<file path="src/rtl/sb_sh_scheduler_fsm.sv">
// Store-byte / store-halfword scheduler for the memory stage: does a read-modify-write
// of the containing word and stalls the pipeline until the merged word has been written.
module sb_sh_scheduler_fsm (
  input  logic        clk,
  input  logic        reset,
  input  logic        instr_valid,
  input  logic [5:0]  op,
  input  logic [31:0] addr,
  input  logic [31:0] wdata_in,
  input  logic [31:0] mem_rdata,
  input  logic        mem_waitrequest,
  output logic [31:0] mem_addr,
  output logic        mem_read,
  output logic        mem_write,
  output logic [31:0] mem_wdata,
  output logic        stall,
  output logic        done,
  output logic        addr_err
);

  localparam logic [5:0] OP_SB = 6'b101000;
  localparam logic [5:0] OP_SH = 6'b101001;

  typedef enum logic [1:0] {
    IDLE  = 2'd0,
    READ  = 2'd1,
    WRITE = 2'd2,
    DONE  = 2'd3
  } state_t;

  state_t      state;
  state_t      next_state;
  logic [31:0] addr_q;
  logic [15:0] data_q;
  logic [31:0] rbuf;
  logic        is_half_q;
  logic        trigger;
  logic        misaligned;
  logic        accept;
  logic [31:0] merged;
  logic        unused_wdata_hi;

  assign trigger         = instr_valid && ((op == OP_SB) || (op == OP_SH));
  assign misaligned      = (op == OP_SH) && addr[0];
  assign accept          = (state == IDLE) && trigger && !misaligned;
  assign unused_wdata_hi = ^wdata_in[31:16];

  always_ff @(posedge clk) begin
    if (reset) begin
      state <= IDLE;
    end else begin
      state <= next_state;
    end
  end

  // Only the low halfword of rt can ever be stored, so the upper half is not kept.
  always_ff @(posedge clk) begin
    if (reset) begin
      addr_q    <= 32'd0;
      data_q    <= 16'd0;
      rbuf      <= 32'd0;
      is_half_q <= 1'b0;
    end else begin
      if (accept) begin
        addr_q    <= addr;
        data_q    <= wdata_in[15:0];
        is_half_q <= (op == OP_SH);
      end
      if ((state == READ) && !mem_waitrequest) begin
        rbuf <= mem_rdata;
      end
    end
  end

  always_comb begin
    next_state = state;
    case (state)
      IDLE:    if (accept) next_state = READ;
      READ:    if (!mem_waitrequest) next_state = WRITE;
      WRITE:   if (!mem_waitrequest) next_state = DONE;
      DONE:    next_state = IDLE;
      default: next_state = IDLE;
    endcase
  end

  // Little-endian lanes: byte lane 0 and halfword 0 sit in the low-order bits.
  always_comb begin
    merged = rbuf;
    if (is_half_q) begin
      if (addr_q[1]) merged[31:16] = data_q;
      else           merged[15:0]  = data_q;
    end else begin
      case (addr_q[1:0])
        2'd0:    merged[7:0]   = data_q[7:0];
        2'd1:    merged[15:8]  = data_q[7:0];
        2'd2:    merged[23:16] = data_q[7:0];
        default: merged[31:24] = data_q[7:0];
      endcase
    end
  end

  always_comb begin
    mem_read  = 1'b0;
    mem_write = 1'b0;
    stall     = 1'b0;
    done      = 1'b0;
    addr_err  = 1'b0;
    case (state)
      IDLE: begin
        if (trigger) begin
          addr_err = misaligned;
          stall    = !misaligned;
        end
      end
      READ: begin
        mem_read = 1'b1;
        stall    = 1'b1;
      end
      WRITE: begin
        mem_write = 1'b1;
        stall     = 1'b1;
      end
      default: done = 1'b1;
    endcase
  end

  assign mem_addr  = {addr_q[31:2], 2'b00};
  assign mem_wdata = merged;

endmodule

</file>
<file path="config.mk">
export PLATFORM = ihp-sg13g2
export DESIGN_NAME = sb_sh_scheduler_fsm
export DESIGN_NICKNAME = d
export VERILOG_FILES = /design/src/rtl/sb_sh_scheduler_fsm.sv
export SDC_FILE = /design/constraint.sdc
export NUM_CORES = 1
export LEC_CHECK = 0
export BUFFER_PORTS_ARGS = -buffer_cell sg13g2_buf_2
export CORE_ASPECT_RATIO = 1.1
export CORE_UTILIZATION = 30
export CTS_BUF_LIST = sg13g2_buf_4
export CTS_CLUSTER_DIAMETER = 40
export DETAILED_ROUTE_END_ITERATION = 7
export PLACE_DENSITY_LB_ADDON = 0.05
export SLEW_MARGIN = 5
export SYNTH_ARGS = -nofsm -noshare
export SYNTH_HDL_FRONTEND = slang
export SYNTH_SLANG_ARGS = --single-unit
</file>
<file path="constraint.sdc">
create_clock -name clk -period 1.15 [get_ports clk]
set_input_delay 0.23 -clock clk [delete_from_list [all_inputs] [get_ports clk]]
set_output_delay 0.23 -clock clk [all_outputs]
set_load 0.1 [all_outputs]
</file>
==> results.md, run 1 <==
* Hold WC Path Type: in -> reg
* Crit start category: register
* Worst r2r dst: state[1]$_SDFFE_PP0P_
* Worst slack, placed at -0.09987 ns
* Nets at 893
* Port bufs at 156
* Detail Route Antenna Nets at 0
* R2R cell count at 11
* Antenna cell count at 0
* CP bufs+invs at 5
* Final Setup Violations at 34
* Initial antenna violation count at 0
* Clk_skew at 0.003726 ns
* Sequential area share after synthesis at 50.05%
* Final core utilization at 47.36%
* Placed cell count at 748
* Worst-path clk slew at 0.05 ns
* Relative slew slack at 91.13%
* Core area at 26620 µm²
* Post-synthesis mux area share at 14.07%
* # fillers at 1614
* Ports at 175
* Post-Syn Instances at 479
* Std cell rows at 45
* Pwr per Cell Area at 445.1 nW/µm²
* Leak at 976.1 nW
* Crit path DAT at 1.28 ns
* Crit-path max FO at 5
* Num CTS Buffers at 17
* Worst-case hold path end point: rbuf[28]$_SDFFE_PP0P_
* First-pass GRT wire length at 29710 µm
* Netlist cell types at 24
* Maximum clock rate at 0.6618 GHz
* Share of cells above drive strength 1 at 36.25%
* Initial drt markers at 114
* Root Driver: buf_4
* Slowest-stage cell, CP: dfrbpq_2
* Max-Cap Viols at 0
* Placer Congestion at 0.5503
* Clock buffer depth at 2
* Fin. max-slew vios at 0
* DRC at 0
* Post-route clock period utilization at 131.4%
* Final hold violations at 0
* Average size of a mapped cell at 16.96 µm²
* CP required at 0.92 ns
* Via density at 4.750
* Vias in the first global route at 4177
* Post-synthesis simple-gate area fraction at 19.94%
* Crit Path Class: reg -> out
* Largest net degree at the start of global routing at 17
* GRT Total Usage at 6.864%
* Compound-Gate Fraction of Synth Area at 7.500%
* Worst setup margin at -0.3611 ns
* CTS tree: done
* Area Growth Syn to Fin at 55.16%
* Most numerous cell on the critical path: buf_2
* Hold_sp: mem_rdata[28]
* Largest family of logic cells by synthesized area: simple AND/OR/NAND/NOR gates
* Violated checks: max-fanout violations, negative setup slack
* Seq cells post-synth at 83
* TNS Setup at -10.18 ns
* GR Overflow Total at 0
* Die outline width at 191.9 µm
* Drt first pass iters at 4
* Xor and xnor area share after synthesis at 0%
* YS warnings at 1
* H-tree levels at 4
* Hold buffers post-CTS at 0
* Final worst path period need at 1.511 ns
* Tapcell count at 0
* R2R setup slack at 0.04 ns
* Pins over their fanout limit at 1
* Die H at 207.6 µm
* HPWL after DPL at 16520 µm
* Register area at 4073 µm²
* Area of the multi-input gates at 3538 µm²
* Final cell count without fillers at 800
* Critical register-to-register path startpoint: state[0]$_SDFFE_PP0P_
* CP max stage delay at 0.19 ns
* Critical path depth at 8
* Worst-Margin Slew at 0.2224 ns
* Starting Density at 30.52%
* Crit. End Element: primary output
* Routed length per instance at 25.47 µm
* Worst path cell trace: inv_2, nor2_2, buf_2, buf_8, a22oi_1, o21ai_1, buf_2, buf_16
* Clock Latency Late Sink at 0.30 ns
* Die Area at 39840 µm²
* WL final at 20380 µm
* RSZ-0062 raised after global routing: yes
* Status: complete, but fails checks
* Crit-path leading delay family: buffers and inverters
* Peak supply drop at 0.008751 V
* Worst hold stages at 3
* Via count at 3800
* Mapped cell area at 8125 µm²
* Clock Sinks at 83
## cells by family after synthesis
| kind of cell | after synthesis |
|---|---|
| flip-flops | 83 |
| AO/OA/AOI/OAI | 65 |
| other | 2 |
| buffers and inverters | 72 |
| multiplexers | 63 |
| AND/OR/NAND/NOR | 194 |
## worst register-to-register path: stages, from the launching register on
cell      delay [ns]
dfrbpq_2        0.19
buf_2           0.09
nand2b_1        0.11
buf_1           0.08
buf_1           0.07
buf_1           0.07
buf_1           0.06
buf_1           0.07
buf_1           0.06
buf_1           0.07
buf_1           0.07
a21oi_1         0.06
## sequential cells by signal, indices dropped and copies added, names as in the netlist
| name | cells |
|---|---|
| addr_q | 32 |
| rbuf | 32 |
| data_q | 16 |
| state | 2 |
| is_half_q | 1 |
## worst max path at each step
| stage | start | endpoint | slack, ns |
|---|---|---|---|
| finish | addr_q[0]$_SDFFE_PP0P_ | mem_wdata[12] | -0.36 |
| CTS | addr_q[0]$_SDFFE_PP0P_ | mem_wdata[27] | -0.38 |
| floorplan | state[1]$_SDFFE_PP0P_ | stall | -0.29 |
| global placement | instr_valid | addr_q[24]$_SDFFE_PP0P_ | -0.09 |
| global route | addr_q[0]$_SDFFE_PP0P_ | mem_wdata[29] | -0.47 |
| detailed placement | instr_valid | addr_q[28]$_SDFFE_PP0P_ | -0.1 |
## through the flow
stage | power, mW | cell area (µm²) | hold slack (ns)
finish | 5.611 | 12610 | 0.1029
global route | 5.828 | 12610 | 0.05496
CTS | 5.679 | 12390 | 0.08105
detailed placement | 4.367 | 11940 | 0.2901
global placement | 4.362 | 11930 | 0.2848
floorplan | 4.176 | 8927 | 0.2772
## metal layers
layer / global-route usage, % / part of all wire [%] / routed length (µm)
Metal3: 11.46 / 45 / 9154
Metal2: 16.48 / 54 / 11080
Metal4: 0 / 0.65 / 132
Metal5: 0 / 0.034 / 7
## report_power, final
group,switching (mW),internal [mW],total [mW]
sequential,0.00499,3.91,3.91
combinational,0.207,0.199,0.406
clock,0.711,0.579,1.29
## synth_stat cells
| cell | instances | area, µm² |
|---|---|---|
| inv_1 | 5 | 27.22 |
| nor2b_2 | 1 | 12.70 |
| buf_8 | 1 | 23.59 |
| buf_4 | 2 | 29.03 |
| buf_1 | 54 | 391.9 |
| o21ai_1 | 22 | 199.6 |
| nand2_1 | 81 | 587.9 |
| mux2_1 | 63 | 1143 |
| buf_16 | 3 | 136.1 |
| tiehi | 1 | 7.258 |
| a221oi_1 | 1 | 14.52 |
| and2_1 | 1 | 9.072 |
| dfrbpq_1 | 83 | 4066 |
| nor2b_1 | 98 | 889.1 |
| a22oi_1 | 8 | 86.79 |
| nor2_2 | 2 | 21.77 |
| a21oi_1 | 34 | 308.4 |
| and3_1 | 1 | 12.70 |
| buf_2 | 7 | 63.50 |
| or2_1 | 2 | 18.14 |
| nand2b_1 | 4 | 36.29 |
| tielo | 1 | 7.258 |
| nand4_1 | 1 | 10.89 |
| nor2_1 | 3 | 21.77 |
## what timing repair did
item,CTS,global route
setup buffers,10,14
setup endpoints to repair,36,84
resized for setup,9,20
pin swaps,19,11
## cells in the final DEF, fill, tap and decap left out, drive strengths merged, types with 2 or more instances in the layout
| cell type | count |
|---|---|
| buf | 290 |
| nor2b | 99 |
| tiehi | 83 |
| dfrbpq | 83 |
| nand2 | 81 |
| mux2 | 63 |
| a21oi | 34 |
| o21ai | 22 |
| inv | 20 |
| a22oi | 8 |
| nor2 | 5 |
| nand2b | 4 |
| or2 | 2 |
| tielo | 2 |
## final cells by class
class,count,share of cell area [%]
tie cells,85,4.893
flip-flops and latches,83,32.31
clock buffers,17,1.957
clock inverters,15,0.6477
repair buffers,273,31.88
multi-input cells,322,28.07
inverters,5,0.2447
Power figures use the tool's default switching activity.
==> inputs of run 2 (changes only) <==
--- a/config.mk
+++ b/config.mk
@@ -9,5 +9,5 @@
 export CORE_ASPECT_RATIO = 1.1
 export CORE_UTILIZATION = 30
-export CTS_BUF_LIST = sg13g2_buf_4
+export CTS_BUF_LIST = sg13g2_buf_8 sg13g2_buf_16
 export CTS_CLUSTER_DIAMETER = 40
 export DETAILED_ROUTE_END_ITERATION = 7
==> constraint.sdc (replaced) <==
create_clock -name clk -period 1.15 [get_ports clk]
set_input_delay 0.1725 -clock clk [delete_from_list [all_inputs] [get_ports clk]]
set_output_delay 0.1725 -clock clk [all_outputs]
set_load 0.1 [all_outputs]
==> results.md, run 2 (synthesized netlist as in run 1, its figures left out) <==
* Clock buffer depth at 2 (unchanged)
* WL final at 19940 µm (-2.1%)
* HPWL after DPL at 16170 µm (-2.1%)
* Maximum clock rate at 0.7249 GHz (+9.5%)
* Crit. End Element: primary output
* Final worst path period need at 1.379 ns (-0.1316 ns)
* Critical register-to-register path startpoint: state[1]$_SDFFE_PP0P_
* Worst path cell trace: inv_2, nor2_2, buf_8, a22oi_1, buf_4, o21ai_1, buf_2, buf_16
* Vias in the first global route at 4273 (+2.3%)
* Placed cell count at 737 (-1.5%)
* Crit-path max FO at 8 (+3)
* Root Driver: buf_8
* Crit start category: register
* Hold_ws at 0.04286 ns (-0.06008 ns)
* Commonest cells after routing, fill and taps aside: buf_2, nor2b_1, tiehi
* Port bufs at 156 (unchanged)
* CP required at 0.98 ns (+0.06 ns)
* Critical path depth at 8 (unchanged)
* Area Growth Syn to Fin at 60.27%
* Die outline width at 191.9 µm (unchanged)
* H-tree levels at 4 (unchanged)
* Relative slew slack at 90.71% (-0.42 points)
* Routed wire length on Metal3 at 9150 µm (about the same)
* Hold buffers post-CTS at 0 (unchanged)
* Routed length on Metal4 at 161 µm (+22%)
* Initial drt markers at 116 (+1.8%)
* Placer Congestion at 0.5396 (-1.9%)
* Final cell count without fillers at 784 (-2.0%)
* Antenna cell count at 0 (unchanged)
* Initial antenna violation count at 0 (unchanged)
* Clock Latency Late Sink at 0.30 ns (about the same)
* Pins over their fanout limit at 1 (unchanged)
* Num CTS Buffers at 17 (unchanged)
* Post-route Metal2 wirelength at 10630 µm (-4.1%)
* Die Area at 39840 µm² (unchanged)
* CP max stage delay at 0.19 ns (about the same)
* Final core utilization at 48.92% (+1.6 points)
* Std cell rows at 45 (unchanged)
* Max-Cap Viols at 0 (unchanged)
* Final Setup Violations at 34 (unchanged)
* DRC at 0 (unchanged)
* RSZ-0062 raised after global routing: yes
* Via count at 3698 (-2.7%)
* Ports at 175 (unchanged)
* Crit path DAT at 1.21 ns (-0.07 ns)
* Worst setup path start: addr_q[0]$_SDFFE_PP0P_
* Slowest-stage cell, CP: dfrbpq_2
* Largest regs: addr_q: 32 flops, rbuf: 32 flops, data_q: 16 flops
* Die H at 207.6 µm (unchanged)
* Final hold violations at 0 (unchanged)
* Peak supply drop at 0.02103 V (+140%)
* Share of cells above drive strength 1 at 36.61% (+0.36 points)
* R2R setup slack at 0.08 ns (+0.04 ns)
* Hold_sp: mem_rdata[0]
* # fillers at 1589 (-1.5%)
* GR Overflow Total at 0 (unchanged)
* Crit-path leading delay family: buffers and inverters
* Clock Sinks at 83 (unchanged)
* Starting Density at 30.52% (unchanged)
* Detail Route Antenna Nets at 0 (unchanged)
* CP bufs+invs at 5 (unchanged)
* Largest net degree at the start of global routing at 17 (unchanged)
* Commonest non-fill, non-tap cell in the layout: buf_2
* GRT Total Usage at 6.864% (unchanged)
* Post-route clock period utilization at 120.0% (-11 points)
* Worst r2r dst: data_q[5]$_SDFFE_PP0P_
* CTS tree: done
* Clk_skew at 0.009630 ns (+0.005904 ns)
* Pwr per Cell Area at 571.3 nW/µm² (+28%)
* Hold WC Path Type: in -> reg
* Drt first pass iters at 4 (unchanged)
* Routed length per instance at 25.44 µm (-0.13%)
* Via density at 4.717 (-0.70%)
* Crit Path Class: reg -> out
* First-pass GRT wire length at 29770 µm (+0.22%)
* Worst-Margin Slew at 0.2329 ns (+0.01044 ns)
* Leak at 966.1 nW (-1.0%)
* R2R cell count at 7 (-4)
* Fin. max-slew vios at 0 (unchanged)
* Violated checks: max-fanout violations, negative setup slack
* Nets at 877 (-1.8%)
* Tapcell count at 0 (unchanged)
* TNS Setup at -6.366 ns (+3.810 ns)
* Status: complete, but fails checks
* Worst-path clk slew at 0.03 ns (-0.02 ns)
* Core area at 26620 µm² (unchanged)
* Worst setup margin at -0.2294 ns (+0.1316 ns)
* CP Capture Point: mem_wdata[25]
run 2: cell types whose count changed in the layout (fill, tap and decap cells not counted), sizes merged:
cell / previous run / this run
buf: 290 / 274
run 2: worst min path at each step:
stage	to	depth (start not counted)
3_3_place_gp	rbuf[16]$_SDFFE_PP0P_	2
5_1_grt	rbuf[0]$_SDFFE_PP0P_	3
4_1_cts	rbuf[0]$_SDFFE_PP0P_	3
2_1_floorplan	rbuf[11]$_SDFFE_PP0P_	2
3_5_place_dp	rbuf[0]$_SDFFE_PP0P_	2
6_report	rbuf[0]$_SDFFE_PP0P_	3
run 2: metrics by stage:
| stage | cell area, µm² | setup WS [ns] | power, mW |
|---|---|---|---|
| floorplan | 8909 | -0.2290 | 4.175 |
| global placement | 11830 | -0.001020 | 4.358 |
| detailed placement | 11830 | -0.006806 | 4.361 |
| CTS | 12810 | -0.2596 | 7.524 |
| global route | 13020 | -0.3533 | 7.698 |
| finish | 13020 | -0.2294 | 7.440 |
run 2: what timing repair did:
action                                  4_1_cts  5_1_grt
setup buffers                                 8       44
hold endpoints to repair                      0        0
endpoints found under the setup margin       34       92
resized for setup                            22       18
pin swaps                                    10       12
run 2: power breakdown:
part,internal (mW),switching (mW),total (mW)
clock,2.12,0.984,3.11
combinational,0.199,0.203,0.402
sequential,3.93,0.00487,3.93
run 2: worst reg2reg max path, delay by kind of cell (launching register included):
kind | cells | stage delay, ns
simple gates | 3 | 0.29
flops | 1 | 0.18
mux | 1 | 0.17
buf+inv | 3 | 0.31
run 2: final cells by class:
class / instances / area [µm²] / area share [%]
Sequential cell: 83 / 4075 / 31.29
Timing Repair Buffer: 257 / 3935 / 30.22
Multi-Input combinational cell: 322 / 3534 / 27.14
Clock buffer: 17 / 749.3 / 5.755
Tie cell: 85 / 616.9 / 4.737
Clock inverter: 15 / 81.65 / 0.6270
Inverter: 5 / 29.03 / 0.2229
run 2: metal layers:
metal / up-vias / global-route usage, % / share of wire [%]
Metal5: - / 0 / 0
Metal4: 0 / 0 / 0.81
Metal3: 13 / 11.53 / 46
Metal2: 1572 / 16.40 / 53
Metal1: 2113 / - / -
==> inputs of run 3 (changes only) <==
Settings changed: BUFFER_PORTS_ARGS -buffer_cell sg13g2_buf_2 to default, DONT_BUFFER_PORTS from default to 1.
==> results.md, run 3 (synthesized netlist as in run 1, its figures left out) <==
* Worst setup margin at -0.2223 ns (+0.007161 ns)
* Share of cells above drive strength 1 at 18.63% (-18 points)
* Area Growth Syn to Fin at 44.73%
* Largest regs: addr_q: 32 flops, rbuf: 32 flops, data_q: 16 flops
* Clock Latency Late Sink at 0.30 ns (about the same)
* H-tree levels at 4 (unchanged)
* Area of the multi-input gates at 3509 µm² (-0.72%)
* DP Area at 9919 µm² (-16%)
* Largest net degree at the start of global routing at 112 (+95)
* WL final at 19190 µm (-3.8%)
* HPWL after DPL at 14560 µm (-9.9%)
* Pwr per Cell Area at 624.2 nW/µm² (+9.2%)
* Root Driver: buf_8
* Clk_skew at 0.001929 ns (-0.007701 ns)
* GR Overflow Total at 0 (unchanged)
* Crit start category: register
* Starting Density at 30.52% (unchanged)
* Violated checks: negative hold slack, max-fanout violations, negative setup slack
* Die Area at 39840 µm² (unchanged)
* TNS Setup at -9.914 ns (-3.549 ns)
* CTS tree: done
* Tapcell count at 0 (unchanged)
* Worst setup path start: state[0]$_SDFFE_PP0P_
* Clock buffer depth at 2 (unchanged)
* Final hold violations at 15 (+15)
* Crit. End Element: register
* Fin. max-slew vios at 0 (unchanged)
* Initial antenna violation count at 0 (unchanged)
* Crit-path max FO at 3 (-5)
* Antenna cell count at 0 (unchanged)
* Commonest cells after routing, fill and taps aside: nor2b_1, tiehi, buf_1
* Port bufs at 0 (-100%)
* Die H at 207.6 µm (unchanged)
* First-pass GRT wire length at 27530 µm (-7.5%)
* Maximum clock rate at 0.7287 GHz (+0.52%)
* Relative slew slack at 82.70% (-8.0 points)
* Ports at 175 (unchanged)
* Drt first pass iters at 5 (+1)
* Via density at 5.036 (+6.8%)
* Hold WC Path Type: in -> reg
* Std cell rows at 45 (unchanged)
* Leak at 1022 nW (+5.8%)
* Pins over their fanout limit at 1 (unchanged)
* Nets at 796 (-9.2%)
* Placer Congestion at 0.5346 (-0.93%)
* DRC at 0 (unchanged)
* Crit path DAT at 1.52 ns (+0.31 ns)
* Worst slack, placed at 0.01848 ns (+0.02529 ns)
* Status: complete, but fails checks
* Commonest non-fill, non-tap cell in the layout: nor2b_1
* Peak supply drop at 0.007649 V (-64%)
* Initial drt markers at 146 (+26%)
* Num CTS Buffers at 17 (unchanged)
* Final instance area at 11760 µm² (-9.7%)
* Crit Path Class: reg -> reg
* Max-Cap Viols at 0 (unchanged)
* Detail Route Antenna Nets at 0 (unchanged)
* Final Setup Violations at 84 (+150%)
* Post-route clock period utilization at 119.3% (-0.62 points)
* Hold_sp: reset
* Register area at 4075 µm² (unchanged)
* Worst-Margin Slew at 0.4339 ns (+0.2010 ns)
* CP required at 1.30 ns (+0.32 ns)
* GRT Total Usage at 6.422% (-0.44 points)
* RSZ-0062 raised after global routing: yes
* Via count at 3540 (-4.3%)
* Routed length per instance at 27.30 µm (+7.3%)
* Core area at 26620 µm² (unchanged)
* # fillers at 1616 (+1.7%)
* Worst-path clk slew at 0.03 ns (about the same)
* Vias in the first global route at 3751 (-12%)
* Die outline width at 191.9 µm (unchanged)
* Critical register-to-register path startpoint: state[0]$_SDFFE_PP0P_
* Clock Sinks at 83 (unchanged)
* Hold_ws at -0.02285 ns (-0.06571 ns)
* Final worst path period need at 1.372 ns (-0.007161 ns)
## run 3: changes by cell type in the layout (fill, tap and decap cells not counted)
cell and change:
buf_8 +18, buf_4 -3, nand2_1 +3, buf_2 -134, dlygate4sd3_1 +34, buf_1 +30, inv_2 -1, buf_16 -26
mux2_1 +8, mux2_2 -8, nand2_2 -3, inv_4 +1
## run 3: path summary, 6_finish.rpt
check | to | cells past startpoint | slack [ns]
worst min-delay path | rbuf[7]$_SDFFE_PP0P_ | 1 | -0.02
worst max-delay path | state[0]$_SDFFE_PP0P_ | 11 | -0.22
worst max register to register | state[0]$_SDFFE_PP0P_ | 11 | -0.22
worst min register to register | rbuf[6]$_SDFFE_PP0P_ | 2 | 0.30
## run 3: timing repair
| item | 4_1_cts | 5_1_grt |
|---|---|---|
| hold endpoints to repair | 34 | 0 |
| gates resized for setup | 9 | 15 |
| hold buffers | 34 | 0 |
| setup endpoints to repair | 34 | 80 |
| setup buffers | 5 | 35 |
| pin swaps | 16 | 19 |
## run 3: worst max-delay path: stages (launching register included)
cell and delay, ns:
dfrbpq_2 0.18, nor2_2 0.08, nand4_1 0.15, buf_2 0.14
nand2b_1 0.12, buf_1 0.08, buf_1 0.07, buf_1 0.07
buf_1 0.07, buf_1 0.07, buf_1 0.06, a221oi_1 0.14
## run 3: area by class of cell
class / count / area share [%]
Sequential cell: 83 / 34.66
Timing Repair Buffer: 176 / 22.91
Clock buffer: 17 / 6.372
Tie cell: 85 / 5.246
Multi-Input combinational cell: 322 / 29.84
Clock inverter: 15 / 0.6943
Inverter: 5 / 0.2777
## run 3: metal layers
| layer | global-route usage [%] | wire [µm] | up-vias |
|---|---|---|---|
| Metal3 | 10.63 | 8720 | 31 |
| Metal5 | 0 | 0 | - |
| Metal1 | - | - | 1954 |
| Metal2 | 15.39 | 10140 | 1555 |
| Metal4 | 0.1574 | 329 | 0 |
## run 3: power by group
group	total, mW	internal, mW	switching [mW]
clock	3.10	2.12	0.977
combinational	0.309	0.154	0.155
sequential	3.93	3.93	0.00501
total	7.34	6.20	1.14
## run 3: through the flow
| stage | instances | power [mW] | util (%) | hold slack [ns] |
|---|---|---|---|---|
| 2_1_floorplan | 562 | 4.175 | - | 0.2757 |
| 4_1_cts | 673 | 7.416 | 42.78 | 0.0004812 |
| 6_report | 703 | 7.340 | 44.18 | -0.02285 |
| 3_5_place_dp | 602 | 4.176 | 37.27 | 0.2810 |
| 5_1_grt | 703 | 7.561 | 44.18 | 0.01483 |
| 3_3_place_gp | 602 | 4.173 | 37.27 | 0.2784 |
